[src/rtl/mrsp_pkg.sv]
// Shared types and default sizing for the MRSP auto-increment fetch sequencer.
package mrsp_pkg;

  localparam int ADDR_W_DEF = 16;
  localparam int CNT_W_DEF  = 8;
  localparam int STEP_DEF   = 1;

  typedef enum logic [2:0] {
    S_IDLE,
    S_REQ,
    S_OUT,
    S_WB,
    S_DONE
  } state_t;

endpackage

[src/rtl/mrsp_autoinc_fetch_ptr_counter.sv]
// Pointer and remaining-count registers: load on start, step/decrement per consumed byte.
module mrsp_ptr_counter
  import mrsp_pkg::*;
#(
  parameter int ADDR_W = ADDR_W_DEF,
  parameter int CNT_W  = CNT_W_DEF,
  parameter int STEP   = STEP_DEF
) (
  input  logic              i_clk,
  input  logic              i_rst,
  input  logic              i_load,
  input  logic [ADDR_W-1:0] i_ptr,
  input  logic [CNT_W-1:0]  i_count,
  input  logic              i_advance,
  output logic [ADDR_W-1:0] o_ptr,
  output logic              o_last
);

  localparam logic [ADDR_W-1:0] STEP_V = ADDR_W'(STEP);

  logic [ADDR_W-1:0] r_ptr;
  logic [CNT_W-1:0]  r_rem;

  always_ff @(posedge i_clk) begin
    if (i_rst) begin
      r_ptr <= '0;
      r_rem <= '0;
    end else if (i_load) begin
      r_ptr <= i_ptr;
      r_rem <= i_count;
    end else if (i_advance) begin
      // Pointer wraps naturally at 2^ADDR_W; the count saturates at zero.
      r_ptr <= r_ptr + STEP_V;
      if (r_rem != '0) begin
        r_rem <= r_rem - CNT_W'(1);
      end
    end
  end

  assign o_ptr  = r_ptr;
  assign o_last = (r_rem == CNT_W'(1));

endmodule

[src/rtl/mrsp_autoinc_fetch.sv]
// Fetches COUNT bytes starting at PTR_IN over a req/ack memory port, streams them out,
// then writes the advanced pointer back with a one-cycle store strobe.
module mrsp_autoinc_fetch
  import mrsp_pkg::*;
#(
  parameter int ADDR_W = ADDR_W_DEF,
  parameter int CNT_W  = CNT_W_DEF,
  parameter int STEP   = STEP_DEF
) (
  input  logic              CLK,
  input  logic              RST,
  input  logic [ADDR_W-1:0] PTR_IN,
  input  logic [CNT_W-1:0]  COUNT,
  input  logic              START,
  input  logic              ABORT,
  output logic              MEM_REQ,
  output logic [ADDR_W-1:0] MEM_ADDR,
  input  logic              MEM_ACK,
  input  logic [7:0]        MEM_DATA,
  output logic [7:0]        OUT_DATA,
  output logic              OUT_VALID,
  input  logic              OUT_READY,
  output logic [ADDR_W-1:0] PTR_OUT,
  output logic              PTR_STO,
  output logic              BUSY,
  output logic              DONE
);

  state_t            r_state;
  state_t            w_state_next;
  logic [7:0]        r_out_data;
  logic              w_load;
  logic              w_advance;
  logic              w_capture;
  logic [ADDR_W-1:0] w_ptr;
  logic              w_last;

  mrsp_ptr_counter #(
    .ADDR_W (ADDR_W),
    .CNT_W  (CNT_W),
    .STEP   (STEP)
  ) u_ptr_counter (
    .i_clk     (CLK),
    .i_rst     (RST),
    .i_load    (w_load),
    .i_ptr     (PTR_IN),
    .i_count   (COUNT),
    .i_advance (w_advance),
    .o_ptr     (w_ptr),
    .o_last    (w_last)
  );

  always_ff @(posedge CLK) begin
    if (RST) begin
      r_state <= S_IDLE;
    end else begin
      r_state <= w_state_next;
    end
  end

  always_comb begin
    w_state_next = r_state;
    w_load       = 1'b0;
    w_advance    = 1'b0;
    w_capture    = 1'b0;
    case (r_state)
      S_IDLE: begin
        if (START) begin
          w_load       = 1'b1;
          w_state_next = (COUNT == '0) ? S_WB : S_REQ;
        end
      end
      S_REQ: begin
        if (MEM_ACK) begin
          // An abort racing the ack still consumes the address but drops the byte.
          w_advance = ABORT;
          w_capture = !ABORT;
          w_state_next = ABORT ? S_WB : S_OUT;
        end else if (ABORT) begin
          w_state_next = S_WB;
        end
      end
      S_OUT: begin
        if (OUT_READY) begin
          w_advance    = 1'b1;
          w_state_next = (ABORT || w_last) ? S_WB : S_REQ;
        end else if (ABORT) begin
          w_state_next = S_WB;
        end
      end
      S_WB:    w_state_next = S_DONE;
      S_DONE:  w_state_next = S_IDLE;
      default: w_state_next = S_IDLE;
    endcase
  end

  always_ff @(posedge CLK) begin
    if (RST) begin
      r_out_data <= '0;
    end else if (w_capture) begin
      r_out_data <= MEM_DATA;
    end
  end

  assign MEM_REQ   = (r_state == S_REQ);
  assign MEM_ADDR  = w_ptr;
  assign OUT_VALID = (r_state == S_OUT);
  assign OUT_DATA  = r_out_data;
  assign PTR_STO   = (r_state == S_WB);
  // The writeback bus only carries the pointer while the strobe is up.
  assign PTR_OUT   = PTR_STO ? w_ptr : '0;
  assign BUSY      = (r_state != S_IDLE);
  assign DONE      = (r_state == S_DONE);

endmodule

[config.mk]
export PLATFORM = ihp-sg13g2
export DESIGN_NAME = mrsp_autoinc_fetch
export DESIGN_NICKNAME = d
export VERILOG_FILES = /design/src/rtl/mrsp_pkg.sv /design/src/rtl/mrsp_autoinc_fetch_ptr_counter.sv /design/src/rtl/mrsp_autoinc_fetch.sv
export SDC_FILE = /design/constraint.sdc
export NUM_CORES = 1
export LEC_CHECK = 0
export ABC_AREA = 1
export BUFFER_PORTS_ARGS = -buffer_cell sg13g2_buf_1
export CAP_MARGIN = 20
export CORE_UTILIZATION = 38
export DETAILED_ROUTE_END_ITERATION = 10
export HOLD_SLACK_MARGIN = 0.15
export MAX_ROUTING_LAYER = Metal4
export PLACE_DENSITY = 0.63
export SLEW_MARGIN = 20
export SYNTH_ARGS = -nofsm -noshare
export SYNTH_HDL_FRONTEND = slang
export SYNTH_SLANG_ARGS = --single-unit
[constraint.sdc]
create_clock -name CLK -period 1.5 [get_ports CLK]
set_input_delay 0.375 -clock CLK [delete_from_list [all_inputs] [get_ports CLK]]
set_output_delay 0.375 -clock CLK [all_outputs]
set_load 0.02 [all_outputs]
[ihp-sg13g2_excerpts/config.mk]
# Some lines of ihp-sg13g2/config.mk
# A value set with ?= is a default, which the design's own settings replace.
export DONT_USE_CELLS += \
sg13g2_lgcp_1 \
sg13g2_sighold \
sg13g2_slgcp_1 \
sg13g2_dfrbp_2
export MIN_ROUTING_LAYER    ?= Metal2
export MAX_ROUTING_LAYER    ?= Metal5
[ihp-sg13g2_excerpts/tech.lef]
# Some lines of ihp-sg13g2/lef/sg13g2_tech.lef
LAYER Metal2
  TYPE ROUTING ;
  DIRECTION VERTICAL ;
  PITCH 0.48 ;
  WIDTH 0.20 ;
END Metal2
LAYER Metal3
  TYPE ROUTING ;
  DIRECTION HORIZONTAL ;
  PITCH 0.42 ;
  WIDTH 0.20 ;
END Metal3
LAYER Metal4
  TYPE ROUTING ;
  DIRECTION VERTICAL ;
  PITCH 0.48 ;
  WIDTH 0.20 ;
END Metal4
LAYER Metal5
  TYPE ROUTING ;
  DIRECTION HORIZONTAL ;
  PITCH 0.42 ;
  WIDTH 0.20 ;
END Metal5
# Some lines of ihp-sg13g2/lef/sg13g2_stdcell.lef
SITE CoreSite
  CLASS CORE ;
  SIZE 0.48 BY 3.78 ;
END CoreSite
[ihp-sg13g2_excerpts/setRC.tcl]
# Some lines of ihp-sg13g2/setRC.tcl
# Resistance in kohm and capacitance in pF, per um of wire. Final timing uses extracted values instead.
set_layer_rc -layer Metal2 -resistance 2.53519E-03 -capacitance 1.69121E-04
set_layer_rc -layer Metal3 -resistance 1.54329E-03 -capacitance 1.82832E-04
set_layer_rc -layer Metal4 -resistance 6.31424E-04 -capacitance 1.66454E-04
set_layer_rc -layer Metal5 -resistance 6.84051E-04 -capacitance 8.57431E-05
set_wire_rc -signal -resistance 2.07259E-03 -capacitance 1.73072E-04
set_wire_rc -clock -resistance 2.48603E-03 -capacitance 1.44812E-04
[ihp-sg13g2_excerpts/cells.lib]
/* Excerpt of the cell library that the flow read, with its values unchanged. It holds, for a
   selection of cell families, the type with the most total area after synthesis (run 1). Some cells
   of the worst setup path after layout (run 1) are included. Delay tables are given for some arcs
   of that path, cut to the rows and columns near its slews and loads. The other tables are samples,
   cut to their first index points. Other cells, attributes and tables are omitted. */
/* ihp-sg13g2/lib/sg13g2_stdcell_typ_1p20V_25C.lib */
library (sg13g2_stdcell_typ_1p20V_25C) {
  delay_model : table_lookup;
  capacitive_load_unit (1,pf);
  leakage_power_unit : "1pW";
  time_unit : "1ns";
  voltage_unit : "1V";
  input_threshold_pct_fall : 50;
  input_threshold_pct_rise : 50;
  nom_temperature : 25;
  nom_voltage : 1.2;
  output_threshold_pct_fall : 50;
  output_threshold_pct_rise : 50;
  slew_lower_threshold_pct_fall : 20;
  slew_lower_threshold_pct_rise : 20;
  slew_upper_threshold_pct_fall : 80;
  slew_upper_threshold_pct_rise : 80;
  operating_conditions (sg13g2_stdcell_typ_1p20V_25C) {
    process : 1;
    temperature : 25;
    voltage : 1.2;
  }
  lu_table_template (TIMING_DELAY_7x7ds1) {
    variable_1 : input_net_transition;
    variable_2 : total_output_net_capacitance;
  }
  power_lut_template (passive_POWER_7x1ds1) {
    variable_1 : input_transition_time;
  }
  cell (sg13g2_a21oi_1) {
    area : 9.072;
    cell_leakage_power : 114.477;
    pin (Y) {
      direction : "output";
      function : "!((A1*A2)+B1)";
      timing () {
        related_pin : "A1";
        timing_sense : negative_unate;
        timing_type : combinational;
        cell_fall (TIMING_DELAY_7x7ds1) {
          index_1 ("0.0186, 0.0966");
          index_2 ("0.001, 0.0234");
          values ( \
            "0.0394872, 0.134277", \
            "0.0686326, 0.176287" \
          );
        }
      }
    }
    pin (A1) {
      direction : "input";
      capacitance : 0.00301392;
    }
    pin (A2) {
      direction : "input";
      capacitance : 0.00304949;
    }
    pin (B1) {
      direction : "input";
      capacitance : 0.00287829;
    }
  }
  cell (sg13g2_dfrbpq_1) {
    area : 48.9888;
    cell_leakage_power : 510.516;
    pin (Q) {
      direction : "output";
      function : "IQ";
    }
    pin (CLK) {
      direction : "input";
      capacitance : 0.00276968;
      internal_power () {
        rise_power (passive_POWER_7x1ds1) {
          index_1 ("0.0186, 0.0966");
          values ( \
            "0.0110468, 0.0106605" \
          );
        }
      }
    }
    pin (D) {
      direction : "input";
      capacitance : 0.00141962;
    }
    pin (RESET_B) {
      direction : "input";
      capacitance : 0.00508666;
    }
    ff (IQ,IQN) {
      clear : "RESET_B'";
      clocked_on : "CLK";
      next_state : "D";
    }
  }
  cell (sg13g2_dfrbpq_2) {
    area : 50.8032;
    pin (Q) {
      direction : "output";
      function : "IQ";
      timing () {
        related_pin : "CLK";
        timing_sense : non_unate;
        timing_type : rising_edge;
        cell_rise (TIMING_DELAY_7x7ds1) {
          index_1 ("0.0186, 0.0966, 0.174");
          index_2 ("0.001, 0.0468");
          values ( \
            "0.167479, 0.239245", \
            "0.205028, 0.276785", \
            "0.230715, 0.302456" \
          );
        }
      }
    }
    pin (CLK) {
      direction : "input";
      capacitance : 0.00277906;
    }
    pin (D) {
      direction : "input";
      capacitance : 0.00142328;
    }
    pin (RESET_B) {
      direction : "input";
      capacitance : 0.00513072;
    }
    ff (IQ,IQN) {
      clear : "RESET_B'";
      clocked_on : "CLK";
      next_state : "D";
    }
  }
  cell (sg13g2_nand2_1) {
    area : 7.2576;
    cell_leakage_power : 81.2456;
    pin (Y) {
      direction : "output";
      function : "!(A*B)";
      timing () {
        related_pin : "A";
        timing_sense : negative_unate;
        timing_type : combinational;
        cell_fall (TIMING_DELAY_7x7ds1) {
          index_1 ("0.0966, 0.174");
          index_2 ("0.001, 0.0234");
          values ( \
            "0.0529312, 0.165599", \
            "0.0657727, 0.201198" \
          );
        }
      }
    }
    pin (A) {
      direction : "input";
      capacitance : 0.00288593;
    }
    pin (B) {
      direction : "input";
      capacitance : 0.00297812;
    }
  }
  cell (sg13g2_nor3_2) {
    area : 16.3296;
    pin (Y) {
      direction : "output";
      function : "!(A+B+C)";
      timing () {
        related_pin : "B";
        timing_sense : negative_unate;
        timing_type : combinational;
        cell_rise (TIMING_DELAY_7x7ds1) {
          index_1 ("0.0966, 0.174, 0.3294");
          index_2 ("0.001, 0.0468, 0.078");
          values ( \
            "0.0892436, 0.298488, 0.43628", \
            "0.103805, 0.324675, 0.46273", \
            "0.121817, 0.374676, 0.516109" \
          );
        }
      }
    }
    pin (A) {
      direction : "input";
      capacitance : 0.00575969;
    }
    pin (B) {
      direction : "input";
      capacitance : 0.0057518;
    }
    pin (C) {
      direction : "input";
      capacitance : 0.00557185;
    }
  }
  cell (sg13g2_o21ai_1) {
    area : 9.072;
    cell_leakage_power : 126.64;
    pin (Y) {
      direction : "output";
      function : "!((A1+A2)*B1)";
    }
    pin (A1) {
      direction : "input";
      capacitance : 0.00337155;
    }
    pin (A2) {
      direction : "input";
      capacitance : 0.0033406;
    }
    pin (B1) {
      direction : "input";
      capacitance : 0.00320963;
    }
  }
}
* Yosys cells after proc, flatten, opt, wreduce, memory -nomap -nowiden
Index checks and enable logic that the tools add are counted.
Storage, ports and cells: register bits after elaboration 35, input bits 38, output and inout bits 45, word-level logic and storage cells 42
Cells by class: $add $sub $neg 2, equality and inequality tests 6, mux-type cells 21, reductions and logical operators 9
Operator list (count):
- $mux 16 | 3
- $mux 8 | 3
- $add 16x1->16 const B | 1
- $mux 3 | 4
- $pmux 3 s4 | 1
- $eq 8x1->1 const B | 1
- $logic_not 8->1 | 1
- $reduce_bool 8->1 | 1
- $sub 8x1->8 const B | 1
- $mux 1 | 7
- $eq 3x2->1 const B | 2
- $mux 2 | 2
- $reduce_bool 2->1 | 2
- $eq 3x1->1 const B | 1
- $eq 3x3->1 const B | 1
- $logic_not 3->1 | 1
- $reduce_bool 3->1 | 1
- $ne 2x2->1 const B | 1
- $pmux 1 s2 | 1
- $reduce_and 2->1 | 1
- $logic_not 1->1 | 1
- $logic_or 1x1->1 | 1

* Depth between registers and ports, before layout
Gate-level depths: netlist (run 1).
depth in word-level cells 5, gate-level depth with buffers 12, mapped depth without buffers 11

* Hierarchy
A second synthesis (run 1) with hierarchy kept.
Second synthesis, totals: cell total of the unflattened synthesis 283, area, all modules 3976.6 um2
Modules (own cells, without submodules):
- mrsp_ptr_counter | instances 1, cells an instance 185, area each 2581.3 um2, sequential area each 1175.7 um2
- mrsp_autoinc_fetch | instances 1, cells an instance 98, area each 1395.3 um2, sequential area each 538.9 um2

* Least setup slack after synthesis (run 1)
No wires, ideal clock.
path type register -> register, from reg u_ptr_counter.r_ptr[1] (netlist: u_ptr_counter.o_ptr[1]), to reg u_ptr_counter.r_ptr[15] (netlist: u_ptr_counter.o_ptr[15]), setup time 0.126 ns, arrival 1.366 ns, data required time 1.374 ns, path slack 0.008 ns, stages on the path, launching flop included 12, path buffers 0, period minus slack after synthesis 1.492 ns, cells stage by stage dfrbpq_1 -> nand2_2 -> nor3_2 -> nand4_1 -> nor3_2 -> nand4_1 -> nor3_2 -> nand2_1 -> nand2_1 -> nand3_1 -> nand2_1 -> a21oi_1
Between the ends: cells in the longest elaborated chain, start to end 3
Ends and longest elaborated chain:
- start, declared | RTL line mrsp_autoinc_fetch_ptr_counter.sv:21 | logic [ADDR_W-1:0] r_ptr;
- start signal, assigned | RTL line mrsp_autoinc_fetch_ptr_counter.sv:29 | r_ptr <= i_ptr;
- start signal, assigned | RTL line mrsp_autoinc_fetch_ptr_counter.sv:33 | r_ptr <= r_ptr + STEP_V;
- $add 16x1->16 | RTL line mrsp_autoinc_fetch_ptr_counter.sv:33
- $mux 16 | RTL line mrsp_autoinc_fetch_ptr_counter.sv:31 | end else if (i_advance) begin
- $mux 16 | RTL line mrsp_autoinc_fetch_ptr_counter.sv:28 | end else if (i_load) begin
No other way between the ends. The select of a mux whose other input is x is not followed. A chain may end at the register's enable or synchronous reset.

* Final worst setup path (run 1)
from reg u_ptr_counter.r_ptr[0] (netlist: u_ptr_counter.o_ptr[0]), to reg u_ptr_counter.r_ptr[15] (netlist: u_ptr_counter.o_ptr[15])
The elaborated chain is that of the path after synthesis.

* Cells and area after synthesis (run 1), for the excerpt's cell types
Cells by type:
- dfrbpq_1 | count 35, total area 1714.6 um2
- a21oi_1 | count 42, total area 381.0 um2
- o21ai_1 | count 34, total area 308.4 um2
- nand2_1 | count 36, total area 261.3 um2
- nor3_2 | count 3, total area 49.0 um2
- other types (24) | count 140, total area 1161.2 um2
- all cells | count 290, total area 3875.5 um2

* Slew, load and delay along the final worst setup path (run 1)
Loads are pin plus wire capacitance. Wire resistance can move a delay away from a plain table lookup.
Launch: path type register -> register, clock arrival at the launching flip-flop 0.2215 ns
Arcs:
- dfrbpq_2 | pins CLK to Q, edges rise to rise, wire delay to the input 0.0000 ns, input slew 0.0426 ns, fanout 2, output load 0.0090 pF, arc delay 0.1916 ns
- nand2_2 | pins B to Y, edges rise to fall, wire delay to the input 0.0000 ns, input slew 0.0331 ns, fanout 2, output load 0.0109 pF, arc delay 0.0600 ns
- nor3_2 | pins A to Y, edges fall to rise, wire delay to the input 0.0001 ns, input slew 0.0452 ns, fanout 3, output load 0.0154 pF, arc delay 0.1428 ns
- nand4_1 | pins B to Y, edges rise to fall, wire delay to the input 0.0003 ns, input slew 0.1282 ns, fanout 2, output load 0.0109 pF, arc delay 0.1881 ns
- nor3_2 | pins B to Y, edges fall to rise, wire delay to the input 0.0001 ns, input slew 0.1571 ns, fanout 2, output load 0.0088 pF, arc delay 0.1377 ns
- nand4_1 | pins B to Y, edges rise to fall, wire delay to the input 0.0001 ns, input slew 0.1019 ns, fanout 2, output load 0.0124 pF, arc delay 0.1923 ns
- nor3_2 | pins B to Y, edges fall to rise, wire delay to the input 0.0002 ns, input slew 0.1691 ns, fanout 4, output load 0.0208 pF, arc delay 0.1981 ns
- nand2_1 | pins A to Y, edges rise to fall, wire delay to the input 0.0002 ns, input slew 0.1699 ns, fanout 1, output load 0.0035 pF, arc delay 0.0802 ns
- nand2_1 | pins A to Y, edges fall to rise, wire delay to the input 0.0000 ns, input slew 0.0579 ns, fanout 1, output load 0.0037 pF, arc delay 0.0423 ns
- nand3_1 | pins B to Y, edges rise to fall, wire delay to the input 0.0000 ns, input slew 0.0364 ns, fanout 1, output load 0.0039 pF, arc delay 0.0768 ns
- nand2_1 | pins A to Y, edges fall to rise, wire delay to the input 0.0000 ns, input slew 0.0592 ns, fanout 1, output load 0.0045 pF, arc delay 0.0455 ns
- a21oi_1 | pins A1 to Y, edges rise to fall, wire delay to the input 0.0000 ns, input slew 0.0385 ns, fanout 1, output load 0.0025 pF, arc delay 0.0534 ns
At the end point: arrival 1.6315 ns, data required time 1.6012 ns, path slack -0.0304 ns

==> metrics.yaml, run 1 <==
status:
  outcome: "finished with violations"
  failed_checks: "negative setup slack"
logic_synthesis:
  syn_inst: 290
  synth_area_mm2: 0.003876
  postSynthAreaPerCell_um2: 13.36
  synth_area_leader_cell: "dfrbpq_1"
  synth-seq-cells: 35
  synth_area_leaders: "dfrbpq_1 44%, a21oi_1 9.8%, o21ai_1 8.0%, nand2_1 6.7%, nor2_1 6.2%"
  ys.warnings.count: 1
  seq_area_frac_synth_pct: 44.24
  synth_cell_types: 29
  yosysTopAreaCellShare_pct: 44.24
global_routing:
  grt_pass1_wl_mm: 14.14
  gr-total-overflow: 0
  antenna_found_initial: 0
  grt_use_total_pct: 9.540
  grt_max_degree: 9
  first_global_vias: 2307
sta:
  relSlewSlack_pct: 91.16
  timing.final.crit_share_pct: 102.0
  setup_slack_ns: -0.03038
  drv_fanout: 0
  min_period_ns: 1.530
  hold_violations: 0
  finalSetupViolCount: 2
  worstMarginPinSlew_ns: 0.2216
  max_freq_ghz: 0.6534
  setup-tns-final_ns: -0.03554
  drv_slew: 0
  grt_setup_unrepaired: "yes"
  skew_ns: 0.005047
hold_path:
  hold_start: "OUT_DATA[4]$_SDFFE_PP0P_"
  hold_path.class: "reg -> reg"
clocking:
  cts_tree: "built"
  clkSinkCount: 35
  cts_buffer_depth: 2
  holdBufCountCts: 0
  cts_made_buffers: 9
  clk_latency_ns: 0.22
  htree_levels: 3
  cts.reportedPaths.clkPinSlew_ns: 0.04
  cts-root-buf: "buf_4"
drt:
  dr.pass1.iters: 4
  wl_per_cell_um: 20.84
  dr_total_vias: 2261
  wl_mm: 9.107
  first_iter_violations: 158
  viasPerCell: 5.174
  ant_nets: 0
  drc: 0
cells_and_area:
  layout-drive-gt1-share_pct: 8.924
  utilization_pct: 50.86
  diodes: 0
  nets: 472
  stdcell_area_mm2: 0.005015
  areaGrowthSynthToFinish_pct: 29.40
floorplanning:
  initial_core_util_pct: 39.31
  die_area_mm2: 0.01849
  rows: 26
  die_x_um: 136.0
  tap_cells: 0
  ioPinCount: 83
  fp.coreArea_mm2: 0.009859
  die_y_um: 136.0
placement:
  portBuffers: 82
  gp_congestion: 0.6565
  dp.final_hpwl_mm: 7.226
  pre_cts_slack_ns: 0.04378
  dpl_cell_area_mm2: 0.004785
setup_path:
  required_ns: 1.60
  startpoint: "u_ptr_counter.o_ptr[0]$_SDFFE_PP0P_"
  critPathLaunchType: "flop"
  arrival_ns: 1.63
  crit_fanout: 4
  reg2reg_from: "u_ptr_counter.o_ptr[0]$_SDFFE_PP0P_"
  crit_type: "reg -> reg"
  endpoint_kind: "flop"
power:
  power_leakage_nw: 315.6
  p_per_area_mw_per_mm2: 539.9
  ir_drop_mv: 4.649
  p_total_w: 0.002707
run:
  cap_violations: 0
-- critical path: stages (launching register included) --
cell and delay (ns):
dfrbpq_2 0.19, nand2_2 0.06, nor3_2 0.14, nand4_1 0.19, nor3_2 0.14, nand4_1 0.19, nor3_2 0.20, nand2_1 0.08
nand2_1 0.04, nand3_1 0.08, nand2_1 0.05, a21oi_1 0.05
-- cell families after synthesis --
kind of cell    count (synthesis)  synth area share (%)
simple gates                  102                 21.82
compound gates                 89                 22.38
buf+inv                        59                 9.878
flops                          35                 44.24
xor+xnor                        4                 1.498
other cells                     1                0.1873
-- registers in the layout, summed over array words and instances, names as in the netlist --
name                 flops
OUT_DATA                 8
u_ptr_counter.r_rem      8
r_state                  3
u_ptr_counter.o_ptr     16
-- cell usage in the layout, fill, tap and decap left out, drive strengths merged --
cell type	netlist	routed
and3	1	1
nor4	4	4
a221oi	8	8
nor2	34	34
nand3b	1	1
dfrbpq	35	35
nand2	37	37
buf	13	121
nor3	6	6
tiehi	1	35
a22oi	1	1
a21o	4	4
xor2	1	1
a21oi	42	42
inv	46	51
nor2b	5	5
nand3	6	6
nand2b	5	5
o21ai	34	34
xnor2	3	3
nand4	3	3
-- synth_stat cells (all sizes together) --
cell type / number
a21o: 4
a21oi: 42
a221oi: 8
a22oi: 1
and3: 1
buf: 13
dfrbpq: 35
inv: 46
nand2: 37
nand2b: 5
nand3: 6
nand3b: 1
nand4: 3
nor2: 34
nor2b: 5
nor3: 6
nor4: 4
o21ai: 34
tiehi: 1
xnor2: 3
xor2: 1
-- area by class of cell --
| class | count | area (um^2) |
|---|---|---|
| multi-input combinational | 195 | 1782 |
| sequential | 35 | 1720 |
| timing repair buffer | 112 | 838.3 |
| tie | 35 | 254.0 |
| inverter | 46 | 263.1 |
| clock inverter | 5 | 27.22 |
| fill | 615 | 4844 |
| clock buffer | 9 | 130.6 |
-- path summary, 6_finish.rpt --
path | cells after the start | slack, ns | endpoint
worst max-delay path | 11 | -0.03 | u_ptr_counter.o_ptr[15]$_SDFFE_PP0P_
worst max register to register | 11 | -0.03 | u_ptr_counter.o_ptr[15]$_SDFFE_PP0P_
worst min register to register | 2 | 0.29 | OUT_DATA[4]$_SDFFE_PP0P_
worst min-delay path | 2 | 0.29 | OUT_DATA[4]$_SDFFE_PP0P_
-- what timing repair did --
item                                    4_1_cts  5_1_grt
endpoints found under the setup margin       11       26
hold endpoints to repair                      0        0
cloned                                        0        0
gates resized for setup                       1       16
pin swaps                                     0        7
setup buffers                                 1        4
-- where the power goes --
| group | switching (W) | total [W] | internal [W] |
|---|---|---|---|
| registers | 0.0000803 | 0.00154 | 0.00146 |
| logic | 0.000444 | 0.000700 | 0.000256 |
| clock network | 0.000239 | 0.000470 | 0.000230 |
-- per-stage QoR --
stage	hold slack [ns]	cells
final	0.2856	437
after global routing	0.3106	437
after CTS	0.2886	433
after detailed placement	0.2759	418
after global placement	0.2728	418
after floorplan	0.2786	324
-- per-layer routing --
metal	track usage [%]	wire, um	up-vias
Metal3	11.71	4440	16
Metal5	-	0	-
Metal4	0	69	0
Metal2	16.27	4598	999
Metal1	-	-	1246
Power figures use the tool's default switching activity.
==> run 2: changes to the inputs <==
--- a/config.mk
+++ b/config.mk
@@ -5,7 +5,6 @@
 export SDC_FILE = /design/constraint.sdc
 export NUM_CORES = 1
 export LEC_CHECK = 0
-export ABC_AREA = 1
 export BUFFER_PORTS_ARGS = -buffer_cell sg13g2_buf_1
 export CAP_MARGIN = 20
 export CORE_UTILIZATION = 38
==> metrics.yaml, run 2 <==
power:
  ir_drop_mv: 4.658
  power_frac_seq_pct: 62.0
  combPwrFrac_pct: 18.7
  p_total_w: 0.002351
  p_int_w: 0.001790
  switching_share_pct: 23.82
  p_per_area_mw_per_mm2: 473.7
  p_clk_share_pct: 19.3
  power_leakage_nw: 320.5
  power_switching_w: 0.0005599
setup_path:
  critPathBufInv: 2
  path_delay_family: "simple AND/OR/NAND/NOR gates"
  critPathLaunchType: "flop"
  worstSetupPathDepth: 5
  crit_slowest_cell: "dfrbpq_1"
  slowest_delay_ns: 0.19
  reg2reg_from: "r_state[1]$_SDFFE_PP0P_"
  crit_chain: "nor2b_1 -> and2_2 -> buf_4 -> and2_1 -> buf_1"
  required_ns: 1.12
  crit_fanout: 8
  startpoint: "r_state[1]$_SDFFE_PP0P_"
  crit_type: "reg -> out"
  reg2reg_to: "u_ptr_counter.o_ptr[8]$_SDFFE_PP0P_"
  ff2ff_setup_slack_ns: 0.22
  r2r_cells: 7
  arrival_ns: 1.02
  endpoint_kind: "output pin"
  crit_end: "PTR_OUT[0]"
sta:
  grt_setup_unrepaired: "no"
  hold_violations: 0
  worstMarginPinSlew_ns: 0.2651
  finalSetupViolCount: 0
  setup-tns-final_ns: 0
  min_period_ns: 1.394
  timing.final.crit_share_pct: 92.96
  skew_ns: 0.005173
  drv_slew: 0
  drv_fanout: 0
  relSlewSlack_pct: 89.43
  max_freq_ghz: 0.7172
drt:
  drc: 0
  first_iter_violations: 101
  viasPerCell: 5.318
  dr.pass1.iters: 4
  dr_total_vias: 2090
  wl_per_cell_um: 22.22
  wl_mm: 8.733
  ant_nets: 0
clocking:
  cts-root-buf: "buf_4"
  cts_tree: "built"
  clk_latency_ns: 0.22
  cts_buffer_depth: 2
  cts.reportedPaths.clkPinSlew_ns: 0.04
  htree_levels: 3
  cts_made_buffers: 9
  clkSinkCount: 35
cells_and_area:
  stdcell_area_mm2: 0.004962
  utilization_pct: 49.85
  areaGrowthSynthToFinish_pct: 26.09
  nets: 428
  fillCellCount: 638
  seqCellArea_mm2: 0.001715
  instances_no_fill: 393
  largest_register_ffs: 16
  final_common_cell: "buf_1"
  multi_input_area_mm2: 0.001954
  layout-drive-gt1-share_pct: 7.634
  final_cell_mix: "100 x buf_1, 35 x dfrbpq_1, 35 x tiehi, 29 x a21oi_1, 25 x o21ai_1"
  diodes: 0
global_routing:
  antenna_found_initial: 0
  grt_pass1_wl_mm: 14.05
  grt_max_degree: 9
  busiest_layer: "Metal2"
  grt_use_total_pct: 9.413
  grt_use_metal4_pct: 0
  metal3_usage_pct: 10.67
  first_global_vias: 2283
  grtUsagemetal2_pct: 17.19
  gr-total-overflow: 0
placement:
  dpl_cell_area_mm2: 0.004776
  portBuffers: 82
  dp.final_hpwl_mm: 7.062
  dp_cells: 378
  gp_congestion: 0.6198
floorplanning:
  tap_cells: 0
  fp.coreArea_mm2: 0.009954
  die_x_um: 136.8
  die_y_um: 136.8
  rows: 26
  ioPinCount: 83
  initial_core_util_pct: 39.54
  die_area_mm2: 0.01870
logic_synthesis:
  synth_most_common_cell: "dfrbpq_1"
  synth_area_leader_cell: "dfrbpq_1"
  yosysTopAreaCellShare_pct: 43.57
  synth_area_mm2: 0.003935
  synth_area_leaders: "dfrbpq_1 44%, a21oi_1 6.7%, o21ai_1 5.8%, and2_1 5.3%, xnor2_1 4.4%"
  synth_common_cells: "35 x dfrbpq_1, 29 x a21oi_1, 25 x o21ai_1"
  synth-seq-cells: 35
  seq_area_frac_synth_pct: 43.57
  ys.warnings.count: 1
  syn_inst: 254
  postSynthAreaPerCell_um2: 15.49
  synth_top_flop_cell: "dfrbpq_1"
  synth_cell_types: 33
status:
  outcome: "complete, no violations"
run:
  cap_violations: 0
hold_path:
  hold_path.class: "reg -> reg"
==> run 2: changes by cell type after synthesis, moves of 5 or more <==
cell      before  now
a21oi_1       42   29
a221oi_1       8    3
and2_1         0   23
buf_1          9    4
buf_2          2    7
inv_1         42    9
nand2_1       36   17
nor2_1        33    9
nor3_1         3   19
nor4_2         0    6
o21ai_1       34   25
xnor2_1        3   12
==> run 2: logic make-up (layout without fill, tap and decap cells) <==
kind of cell	Yosys count	count (layout)	synth area share (%)
AND/OR/NAND/NOR	116	116	29.55
AO/OA/AOI/OAI	60	60	14.43
flip-flops	35	35	43.57
buffers and inverters	27	132	6.639
XOR/XNOR	14	14	5.164
other	1	35	0.1844
multiplexers	1	1	0.4611
==> run 2: per-stage QoR <==
step	hold slack (ns)	setup slack, ns
final	0.3034	0.1056
after global routing	0.2958	0.002195
after CTS	0.3068	0.01443
after detailed placement	0.2964	0.1117
after global placement	0.2911	0.1557
after floorplan	0.2735	0.2323
==> run 2: worst reg2reg max path, stage delays in order, from the launching register on <==
cell and delay (ns):
dfrbpq_1 0.19, buf_1 0.14, buf_1 0.17, nand3b_1 0.11
o21ai_1 0.13, nand4_1 0.19, xor2_1 0.13, a21oi_1 0.09
==> run 2: per-layer routing <==
metal | vias to the layer above | share of wire [%] | routed length [um]
Metal5 | - | 0 | 0
Metal4 | 0 | 1.7 | 147
Metal2 | 909 | 55 | 4785
Metal1 | 1154 | - | -
Metal3 | 27 | 44 | 3800
==> run 2: layout make-up <==
cell class              count  share of cell area (%)
inverters                   9                  0.9872
repair buffers            109                   16.78
multi-input cells         191                   39.38
clock inverters             5                  0.5484
tie cells                  35                   5.119
flip-flops and latches     35                   34.55
clock buffers               9                   2.633
==> run 2: how the worst min path moves through the flow <==
stage / startpoint / endpoint / slack (ns) / cells past startpoint
after floorplan: u_ptr_counter.r_rem[5]$_SDFFE_PP0P_ / u_ptr_counter.r_rem[5]$_SDFFE_PP0P_ / 0.27 / 2
after global placement: OUT_DATA[7]$_SDFFE_PP0P_ / OUT_DATA[7]$_SDFFE_PP0P_ / 0.29 / 2
after detailed placement: OUT_DATA[2]$_SDFFE_PP0P_ / OUT_DATA[2]$_SDFFE_PP0P_ / 0.30 / 2
after CTS: MEM_DATA[5] / OUT_DATA[5]$_SDFFE_PP0P_ / 0.31 / 3
after global routing: MEM_DATA[5] / OUT_DATA[5]$_SDFFE_PP0P_ / 0.30 / 3
final: OUT_DATA[2]$_SDFFE_PP0P_ / OUT_DATA[2]$_SDFFE_PP0P_ / 0.30 / 2
==> run 2: repair_timing <==
action,in CTS,in global routing
hold buffers,0,0
setup endpoints to repair,13,13
setup buffers,0,1
hold endpoints to repair,0,0
resized for setup,2,6
==> run 2: power groups by stage <==
stage	Combinational (W)	Clock [W]	Sequential, W
6_report	0.000439	0.000455	0.00146
5_1_grt	0.000494	0.000510	0.00147
4_1_cts	0.000437	0.000475	0.00146
3_5_place_dp	0.000434	0	0.00147
3_3_place_gp	0.000431	0	0.00147
2_1_floorplan	0.000281	0	0.00149
==> run 3: changes to the inputs <==
--- a/config.mk
+++ b/config.mk
@@ -11,7 +11,7 @@
 export DETAILED_ROUTE_END_ITERATION = 10
 export HOLD_SLACK_MARGIN = 0.15
 export MAX_ROUTING_LAYER = Metal4
-export PLACE_DENSITY = 0.63
+export PLACE_DENSITY = 0.65
 export SLEW_MARGIN = 20
 export SYNTH_ARGS = -nofsm -noshare
 export SYNTH_HDL_FRONTEND = slang
==> constraint.sdc (replaced) <==
create_clock -name CLK -period 1.2 [get_ports CLK]
set_input_delay 0.3 -clock CLK [delete_from_list [all_inputs] [get_ports CLK]]
set_output_delay 0.3 -clock CLK [all_outputs]
set_load 0.02 [all_outputs]
==> metrics.yaml, run 3 (same netlist as run 2, synthesis figures left out) <==
floorplanning:
  tap_cells: 0
  fp.coreArea_mm2: 0.009954
  rows: 26
  die_x_um: 136.8
  ioPinCount: 83
  die_area_mm2: 0.01870
  initial_core_util_pct: 39.54
  die_y_um: 136.8
clocking:
  cts_tree: "built"
  clk_latency_ns: 0.23
  cts-root-buf: "buf_4"
  htree_levels: 3
  cts_made_buffers: 9
  clkSinkCount: 35
  cts.reportedPaths.clkPinSlew_ns: 0.04
  holdBufCountCts: 0
  cts_buffer_depth: 2
drt:
  drc: 0
  wl_per_cell_um: 21.87
  viasPerCell: 5.220
  wl_mm: 9.231
  dr_total_vias: 2203
  first_iter_violations: 87
  ant_nets: 0
  dr.pass1.iters: 4
cells_and_area:
  final_cell_mix: "96 x buf_1, 35 x tiehi, 32 x dfrbpq_1, 29 x a21oi_1, 25 x o21ai_1"
  diodes: 0
  areaGrowthSynthToFinish_pct: 40.34
  final_common_cell: "buf_1"
  layout-drive-gt1-share_pct: 17.77
  stdcell_area_mm2: 0.005523
  largest_register_ffs: 16
  nets: 457
setup_path:
  arrival_ns: 0.97
  crit_fanout: 8
  crit_type: "reg -> out"
  critPathLaunchType: "flop"
  required_ns: 0.90
  endpoint_kind: "output pin"
  ff2ff_setup_slack_ns: -0.02
placement:
  pre_cts_slack_ns: -0.03159
  gp_congestion: 0.6293
  dpl_cell_area_mm2: 0.004941
  dp.final_hpwl_mm: 7.402
  portBuffers: 82
global_routing:
  grt_use_total_pct: 9.575
  grt_use_metal4_pct: 0
  grtUsagemetal2_pct: 17.39
  antenna_found_initial: 0
  metal3_usage_pct: 10.93
  first_global_vias: 2267
  grt_max_degree: 9
  grt_pass1_wl_mm: 14.44
  busiest_layer: "Metal2"
  gr-total-overflow: 0
power:
  power_leakage_nw: 302.7
  switching_share_pct: 24.16
  combPwrFrac_pct: 22.3
  ir_drop_mv: 4.387
  power_switching_w: 0.0007403
  p_total_w: 0.003064
  power_frac_seq_pct: 58.7
  p_clk_share_pct: 19.0
  p_per_area_mw_per_mm2: 554.7
  p_int_w: 0.002323
sta:
  max_freq_ghz: 0.7873
  worstMarginPinSlew_ns: 0.1915
  hold_violations: 0
  min_period_ns: 1.270
  drv_slew: 0
  skew_ns: 0.004184
  finalSetupViolCount: 20
  setup_slack_ns: -0.07011
  drv_fanout: 0
  setup-tns-final_ns: -1.028
  timing.final.crit_share_pct: 105.8
  relSlewSlack_pct: 92.36
  grt_setup_unrepaired: "yes"
status:
  failed_checks: "negative setup slack"
  outcome: "finished with violations"
run:
  cap_violations: 0
hold_path:
  hold_path.class: "in -> reg"
run 3: changes by cell type in the layout (fill, tap and decap cells not counted), sizes merged:
cell / before / now
buf: 118 / 147
run 3: path summary, 6_finish.rpt:
| kind | endpoint | cells past startpoint | from |
|---|---|---|---|
| worst max-delay path | PTR_OUT[5] | 5 | r_state[1]$_SDFFE_PP0P_ |
| worst min-delay path | OUT_DATA[5]$_SDFFE_PP0P_ | 3 | MEM_DATA[5] |
| worst max register to register | u_ptr_counter.o_ptr[14]$_SDFFE_PP0P_ | 9 | r_state[1]$_SDFFE_PP0P_ |
| worst min register to register | OUT_DATA[3]$_SDFFE_PP0P_ | 2 | OUT_DATA[3]$_SDFFE_PP0P_ |
run 3: area by class of cell:
| class | count | area, um^2 |
|---|---|---|
| clock buffers | 9 | 130.6 |
| clock inverters | 5 | 27.22 |
| inverters | 9 | 48.99 |
| repair buffers | 138 | 1341 |
| fillers | 586 | 4431 |
| multi-input cells | 191 | 2001 |
| tie cells | 35 | 254.0 |
| flip-flops and latches | 35 | 1720 |
run 3: what timing repair did:
action                                  4_1_cts  5_1_grt
setup buffers                                 6        8
pin swaps                                     2       14
endpoints found under the hold margin         0        0
endpoints found under the setup margin       21       45
gates resized for setup                      35       22
run 3: critical path: stages, from the launching register on:
cell and delay (ns):
dfrbpq_2 0.20, nor2b_2 0.10, and2_2 0.15, buf_8 0.10, and2_1 0.11, buf_8 0.08
run 3: power by group through the flow:
stage          registers [W]  clock network (W)  logic (W)
2_1_floorplan        0.00186                  0   0.000351
3_3_place_gp         0.00181                  0   0.000599
3_5_place_dp         0.00182                  0   0.000606
4_1_cts              0.00180           0.000603   0.000657
5_1_grt              0.00181           0.000650   0.000757
6_report             0.00180           0.000581   0.000685
run 3: metal layers:
metal   part of all wire, %  routed length [um]
Metal2                   54                4990
Metal5                    0                   0
Metal4                 0.84                  78
Metal3                   45                4161
run 3: stage by stage:
| step | util, % | hold WS (ns) | cells |
|---|---|---|---|
| after floorplan | - | 0.2735 | 288 |
| after global placement | 49.64 | 0.2905 | 396 |
| after detailed placement | 49.64 | 0.2970 | 396 |
| after CTS | 53.14 | 0.2271 | 416 |
| after global routing | 55.49 | 0.2202 | 422 |
| final | 55.49 | 0.2359 | 422 |
